**src/rtl/fp16_mul_arbiter.sv**
```systemverilog
// fp16_mul_arbiter: round-robin sharing of one pipelined fp16 multiplier.
// Tags ride alongside the multiplier so each product returns to its owner.
module fp16_mul_arbiter #(
  parameter int NREQ  = 4,
  parameter int DW    = 16,
  parameter int M_LAT = 6,
  parameter int TW    = 3
) (
  input  logic               clk,
  input  logic               rst,
  input  logic               en,
  input  logic [NREQ-1:0]    req,
  input  logic [NREQ*DW-1:0] a_flat,
  input  logic [NREQ*DW-1:0] b_flat,
  output logic [NREQ-1:0]    gnt,
  output logic [DW-1:0]      mul_a,
  output logic [DW-1:0]      mul_b,
  output logic               mul_valid_in,
  input  logic [DW-1:0]      mul_result,
  input  logic               mul_valid_out,
  output logic [NREQ-1:0]    rsp_valid,
  output logic [DW-1:0]      rsp_data,
  output logic               busy,
  output logic               err
);

  localparam int PW = (NREQ > 1) ? $clog2(NREQ) : 1;
  localparam int CW = $clog2(M_LAT + 2);

  logic [PW-1:0] ptr;
  logic [PW-1:0] ptr_nxt;
  logic [TW-1:0] gidx;
  logic          accept;
  logic [DW-1:0] sel_a;
  logic [DW-1:0] sel_b;
  logic [M_LAT:0] stg_vld;
  logic [TW-1:0]  stg_tag [M_LAT+1];
  logic [CW-1:0]  settle;
  logic           hit;

  // Round-robin search starting at ptr; first requester found wins.
  always_comb begin
    int idx;
    idx    = 0;
    gnt    = '0;
    gidx   = '0;
    accept = 1'b0;
    for (int k = 0; k < NREQ; k++) begin
      idx = int'(ptr) + k;
      if (idx >= NREQ) idx = idx - NREQ;
      if (en && !accept && req[idx]) begin
        gnt[idx] = 1'b1;
        gidx     = TW'(idx);
        accept   = 1'b1;
      end
    end
  end

  // Pointer moves just past the winner, holds otherwise.
  always_comb begin
    ptr_nxt = ptr;
    if (accept) begin
      if (int'(gidx) == NREQ - 1) ptr_nxt = '0;
      else ptr_nxt = PW'(int'(gidx) + 1);
    end
  end

  // Operand mux driven by the one-hot grant.
  always_comb begin
    sel_a = '0;
    sel_b = '0;
    for (int i = 0; i < NREQ; i++) begin
      if (gnt[i]) begin
        sel_a = a_flat[i*DW +: DW];
        sel_b = b_flat[i*DW +: DW];
      end
    end
  end

  // Pointer and multiplier operand registers; operands hold when idle.
  always_ff @(posedge clk or posedge rst) begin
    if (rst) begin
      ptr   <= '0;
      mul_a <= '0;
      mul_b <= '0;
    end else begin
      ptr <= ptr_nxt;
      if (accept) begin
        mul_a <= sel_a;
        mul_b <= sel_b;
      end
    end
  end

  // Tag pipeline; stage 0 doubles as the multiplier valid_in.
  always_ff @(posedge clk or posedge rst) begin
    if (rst) begin
      stg_vld <= '0;
      for (int k = 0; k <= M_LAT; k++) stg_tag[k] <= '0;
    end else begin
      stg_vld    <= {stg_vld[M_LAT-1:0], accept};
      stg_tag[0] <= gidx;
      for (int k = 1; k <= M_LAT; k++) stg_tag[k] <= stg_tag[k-1];
    end
  end

  assign mul_valid_in = stg_vld[0];
  assign hit          = stg_vld[M_LAT] & mul_valid_out;

  // Registered response strobe routed by the emerging tag.
  always_ff @(posedge clk or posedge rst) begin
    if (rst) begin
      rsp_valid <= '0;
      rsp_data  <= '0;
    end else begin
      for (int i = 0; i < NREQ; i++)
        rsp_valid[i] <= hit && (stg_tag[M_LAT] == TW'(i));
      if (hit) rsp_data <= mul_result;
    end
  end

  // Settle window hides stale output of the unreset multiplier.
  always_ff @(posedge clk or posedge rst) begin
    if (rst) begin
      settle <= CW'(M_LAT + 1);
      err    <= 1'b0;
    end else if (settle != '0) begin
      settle <= settle - CW'(1);
    end else if (stg_vld[M_LAT] != mul_valid_out) begin
      err <= 1'b1;
    end
  end

  assign busy = (|stg_vld) | (|rsp_valid);

endmodule

```
**config.mk**
```make
export PLATFORM = asap7
export DESIGN_NAME = fp16_mul_arbiter
export DESIGN_NICKNAME = d
export VERILOG_FILES = /design/src/rtl/fp16_mul_arbiter.sv
export SDC_FILE = /design/constraint.sdc
export NUM_CORES = 1
export LEC_CHECK = 0
export BUFFER_PORTS_ARGS = -buffer_cell BUFx2_ASAP7_75t_R
export CAP_MARGIN = 0
export CORE_UTILIZATION = 47
export CORNER = TC
export CTS_BUF_LIST = BUFx8_ASAP7_75t_R
export CTS_CLUSTER_SIZE = 14
export DETAILED_ROUTE_END_ITERATION = 10
export HOLD_SLACK_MARGIN = 10.0
export PLACE_DENSITY = 0.81
export SETUP_SLACK_MARGIN = 2.0
export SLEW_MARGIN = 10
export SYNTH_ARGS = -nofsm -noshare
export SYNTH_HDL_FRONTEND = slang
export SYNTH_SLANG_ARGS = --single-unit
export TNS_END_PERCENT = 20
```
**constraint.sdc**
```tcl
# times in ps, capacitances in fF
create_clock -name clk -period 370 [get_ports clk]
set_input_delay 74 -clock clk [delete_from_list [all_inputs] [get_ports clk]]
set_output_delay 74 -clock clk [all_outputs]
set_load 5 [all_outputs]
```
======== After elaboration in Yosys (flattened, before gate mapping) ========
Cells that the tools add are included.
storage, ports and cells
  register bits after elaboration ......... 86
  output and inout port bits .............. 59
  word-level logic and storage cells ...... 115
cells by class
  add/sub/neg operators ................... 9
  $lt $le $gt $ge ......................... 12
  eq/ne operators ......................... 5
  multiplexer cells ....................... 45
  bitwise logic cells ..................... 6
  reduce and logical (&&, ||, !) cells .... 23
operators with widths
  cell                 count
  $ge 32x1->1 const B  4
  $lt 32x4->1 const B  4
  $mux 16              8
  $mux 32              4
  $mux 1               16
  $mux 4               4
  $logic_and 1x1->1    15
  $mux 3               4
  $or 4x4->4           3
  $sub 3x3->4 const B  3
  $ge 3x3->1 const B   3
  $bmux 1 s2           4
  $demux 1 s2          4
  $reduce_or 7->1      1
  $add 2x2->3 const B  2
  $eq 3x2->1 const B   2
  $reduce_or 4->1      1
  $sub 2x3->4 const B  1
  $add 2x1->3 const B  1
  $eq 3x1->1 const B   1
  $eq 3x3->1 const B   1
  $ge 2x3->1 const B   1
  $logic_not 1->1      3
  $logic_not 3->1      1
  9 further kinds      9

======== Logic depth before layout (Yosys ltp) ========
  word-level depth ........................ 23
  gate-level depth with buffers ........... 10
  mapped depth without buffers ............ 7

======== Least setup slack after synthesis ========
Ideal clock, no wire load.
  path type ............................... reg-to-output
  start point ............................. register ptr[0]
  end point ............................... output gnt[3]
  data arrival time ....................... 317.5 ps
  data required time ...................... 296.0 ps
  path slack .............................. -21.5 ps
  cell stages (with the launch flop) ...... 9
  cells stage by stage .................... DFFASRHQNx1 > AND2x2 > AO21x1 > OA211x2 > AO32x1 > AO221x1 > BUFx6f > BUFx12f > AND2x2
on the way
  word-level cells in the longest chain between the ends .. 19
ends and longest elaborated chain
  element                                               RTL line  RTL
  start: declaration                                    30        logic [PW-1:0] ptr;
  start signal: assignment                              87        ptr <= ptr_nxt;
  branches (longest 18 deep; another with $ge 32x1->1)  n/a
  $mux 4 *                                              51        if (en && !accept && req[idx]) begin
  end: declaration                                      15        output logic [NREQ-1:0] gnt,
Mark *: on every way between the ends. The select of a mux whose other input is x is not followed.

======== Final worst setup path ========
  start point ............................. register ptr[0]
  end point ............................... output gnt[2]
The elaborated chain is that of the path after synthesis.

==> PnR_summary.wiki <==
{| class="wikitable"
! Metric !! Value
|-
| Status || complete, but fails checks
|-
| Violated checks || negative setup slack
|-
| Effective utilization at floorplan || 0.4768
|-
| Total vias in the final route || roughly 6200
|-
| Top cell by count, worst path || BUFx6f_ASAP7_75t_R
|-
| Arithmetic-cell share of the synthesized area counting full adders, half adders and majority gates || 0
|-
| Setup repair after global routing missed its margin || true
|-
| Critical hold path startpoint || stg_tag[12]
|-
| Most frequent cells in the layout || BUFx2_ASAP7_75t_R (206), OA21x2_ASAP7_75t_R (84), INVx1_ASAP7_75t_R (82), DFFASRHQNx1_ASAP7_75t_R (79), TIEHIx1_ASAP7_75t_R (79)
|-
| HPWL after detailed placement || about 1400 um
|-
| Cell types with the largest area share after synthesis || DFFASRHQNx1_ASAP7_75t_R (44%), OA21x2_ASAP7_75t_R (13%), AO221x1_ASAP7_75t_R (7.3%)
|-
| Power density over the cells || 20410 mW/mm2
|-
| Launch point of the critical path || ptr[0]
|-
| GRT Util Overall || 0.1138
|-
| Most used flip-flop cell after synthesis || DFFASRHQNx1_ASAP7_75t_R
|-
| TNS Setup || -457.0 ps
|-
| # diodes || 0
|-
| Clock-pin slew on the worst setup and hold paths || 16 ps
|-
| Measured slew at the worst slew-check pin || around 150 ps
|-
| CTS Buf Count || 9
|-
| CTS Buffer Depth || 2
|-
| Post-synth top area share || 0.4411
|-
| GP Congestion || 0.6058
|-
| Crit path required time || 296 ps
|-
| Launch point of the worst reg-to-reg path || ptr[0]
|-
| Sequential element share of the synthesized area || 0.4411
|-
| Combinational family with the most area after synthesis || compound AO/OA/AOI/OAI gates
|-
| Chip Width || around 14 um
|-
| Port Buf Inserts || 210
|-
| Remaining global-route overflow || 0
|-
| Pin count of the biggest net entering global routing || 33
|-
| Final Worst Setup Slack || -58.08 ps
|-
| Reg-to-reg critical path endpoint || mul_a[3]
|-
| Final worst-path cycle share || 1.157
|-
| Final setup violation count || 37
|-
| Detailed Route Iter0 Violations || 141
|-
| Buffer cell driving the clock tree root || BUFx8_ASAP7_75t_R
|-
| Worst path max stage delay || 67 ps
|-
| Number of standard-cell rows in the floorplan || 44
|-
| Seq cells post-synth || 79
|-
| Class of the most critical hold timing path || flop to flop
|-
| Cell type with the highest aggregate area in the netlist || DFFASRHQNx1_ASAP7_75t_R
|-
| Cell with the largest stage delay on the worst path || DFFASRHQNx1_ASAP7_75t_R
|-
| Vias in the first global route || 6147
|-
| Area post-placement || 89.81 um2
|-
| Clock tree skew after final layout || 3.180 ps
|-
| Switch share || 0.4094
|-
| Detailed Route WL || 1856 um
|-
| Ratio of cells with drive above 1 in the final layout || 0.5313
|-
| Parity-gate share of the synthesized area counting xor and xnor cells || 0
|-
| Power share of the clock group || 0.098
|-
| Post-layout nets || 931
|-
| Routed length per placed instance || 2.131 um
|-
| Num ports || 211
|-
| Worst setup path category || flop to output pin
|-
| Reported max-cap violation count || 0
|-
| Synth warnings || 1
|-
| Portion of total power attributed to sequential cells || 0.237
|-
| Compound-Gate Fraction of Synth Area || 0.3290
|-
| Setup crit start kind || flop
|-
| Most common cell after layout, fill and taps aside || BUFx2_ASAP7_75t_R
|-
| Number of sinks on the clock net || just under 80
|-
| Syn-to-layout area delta || 37.71%
|-
| Switching power || 0.7813 mW
|-
| Drt drc || 0
|-
| Summed area of non-filler cells in the final layout || 93.50 um2
|-
| Number of cells in the finished layout apart from fillers || slightly below 900
|-
| Part of the power in combinational logic || 0.665
|-
| Internal cell power || approximately 1.1 mW
|-
| Syn_area_per_cell || ~0.14 um2
|-
| Hold Path Sink || stg_tag[9]
|-
| Async S/R FF share, synth || 1.000
|-
| Register-to-register setup slack || -11 ps
|-
| Pre-antenna DRT Iters || 4
|-
| Area of the mapped netlist || 67.90 um2
|-
| Worst path cell trace || BUFx6f > AND2x4 > AO21x2 > OA211x2 > AO32x1 > AO221x1 > AND2x2 > BUFx6f
|-
| Max rail drop VDD || 5.769 mV
|-
| R2R depth || 12
|-
| Post-detailed-route count of antenna-violating nets || 0
|-
| Type of element capturing the critical path || output pin
|-
| Synthesized instance count || about 470
|-
| Via/cell ratio || 7.065
|-
| Slew margin rel. || 0.5340
|-
| Die H || 14.02 um
|-
| Worst-path maximum fanout || 6
|-
| Die footprint || just under 200 um2
|-
| Simple-gate portion of the synthesized area || 0.1196
|-
| Highest Clock Rate || 2.336 GHz
|-
| Post-synthesis cell type count || 34
|-
| Count of final hold-check violations || 0
|-
| Clock tree from TritonCTS || built
|-
| Final critical path time including I/O delays and setup || approximately 430 ps
|-
| Core Region || 142.4 um2
|-
| Global-route wire length before repair || 2843 um
|-
| Arrival time at the worst endpoint || 354 ps
|-
| Max H-tree Level || 3
|-
| Number of cells in the design after placement || between 800 and 900
|-
| Clock latency reported for the late side of the worst-skew pair || approximately 55 ps
|-
| Static leakage || just under 70 nW
|-
| Total count of max-transition violations in the final report || 0
|-
| Hold-critical path depth || 1
|}
cells by family after synthesis:
group | count (synthesis)
simple gates | 90
other cells | 1
compound gates | 179
flops | 79
buf+inv | 124
routing by layer:
| metal | wire length (um) | share of wire | GRT usage | up-vias |
|---|---|---|---|---|
| M2 | 542 | 0.29 | 0.2281 | 3215 |
| M1 | - | - | - | 2212 |
| M7 | 0 | 0 | 0 | - |
| M4 | 240 | 0.13 | 0.03090 | 171 |
| M3 | 897 | 0.48 | 0.2334 | 556 |
| M6 | 0 | 0 | 0 | 0 |
| M5 | 175 | 0.094 | 0.06600 | 0 |
registers in the layout, summed over array words and instances, names as in the netlist:
signal,count
err,1
mul_a,16
mul_b,16
ptr,2
rsp_data,16
rsp_valid,4
settle,3
stg_tag,14
stg_vld,7
cells in the mapped netlist (3+ instances only):
| cell | n |
|---|---|
| INVx1_ASAP7_75t_R | 84 |
| OA21x2_ASAP7_75t_R | 84 |
| DFFASRHQNx1_ASAP7_75t_R | 79 |
| AND3x1_ASAP7_75t_R | 42 |
| AO221x1_ASAP7_75t_R | 34 |
| OA22x2_ASAP7_75t_R | 33 |
| BUFx2_ASAP7_75t_R | 22 |
| OR3x1_ASAP7_75t_R | 21 |
| AND2x2_ASAP7_75t_R | 11 |
| BUFx6f_ASAP7_75t_R | 8 |
| AO21x1_ASAP7_75t_R | 7 |
| AND4x1_ASAP7_75t_R | 6 |
| AO211x2_ASAP7_75t_R | 5 |
| BUFx3_ASAP7_75t_R | 5 |
| AOI211x1_ASAP7_75t_R | 3 |
| NAND2x1_ASAP7_75t_R | 3 |
| OA211x2_ASAP7_75t_R | 3 |
| OAI21x1_ASAP7_75t_R | 3 |
worst max-delay path: cells and delay by family, from the launching register on:
kind / cells / cell delay (ps)
compound gates: 4 / 133
flops: 1 / 67
simple gates: 2 / 49
buf+inv: 2 / 49
worst max path at each step:
stage / slack (ps) / cells after the start / endpoint
after floorplan: -14 / 8 / gnt[3]
after global placement: -6 / 8 / gnt[2]
after detailed placement: -9 / 8 / gnt[2]
after CTS: -57 / 8 / gnt[2]
after global routing: -66 / 8 / gnt[2]
final: -58 / 8 / gnt[2]
through the flow:
| step | worst slack (ps) | utilization | hold WS, ps | power (mW) |
|---|---|---|---|---|
| after floorplan | -14.30 | - | 46.63 | 1.437 |
| after global placement | -6.206 | 0.6306 | 46.66 | 1.660 |
| after detailed placement | -8.793 | 0.6306 | 47.34 | 1.678 |
| after CTS | -56.81 | 0.6518 | 45.26 | 1.887 |
| after global routing | -65.62 | 0.6565 | 45.85 | 1.973 |
| final | -58.08 | 0.6565 | 44.75 | 1.908 |
area by class of cell:
type                       instances  area [um2]
timing repair buffer             254       20.56
clock buffer                       9       1.575
sequential                        79       29.95
inverter                          87       3.922
multi-input combinational        269       30.72
tie                               79       3.455
clock inverter                     6      0.7582
fill                             742       48.92
tap                               88       2.566
power by group through the flow:
stage / registers, mW / clock network [mW] / logic (mW)
finish: 0.452 / 0.188 / 1.27
global route: 0.457 / 0.199 / 1.32
CTS: 0.452 / 0.190 / 1.24
detailed placement: 0.458 / 0 / 1.22
global placement: 0.455 / 0 / 1.21
floorplan: 0.455 / 0 / 0.982
repair_timing:
action / 4_1_cts / 5_1_grt
resized for setup: 17 / 17
hold buffers: 0 / 0
endpoints found under the setup margin: 5 / 37
gates cloned: 1 / 2
pin swaps: 9 / 24
setup buffers: 2 / 2
Note: power is estimated with default switching activity, not from simulation.
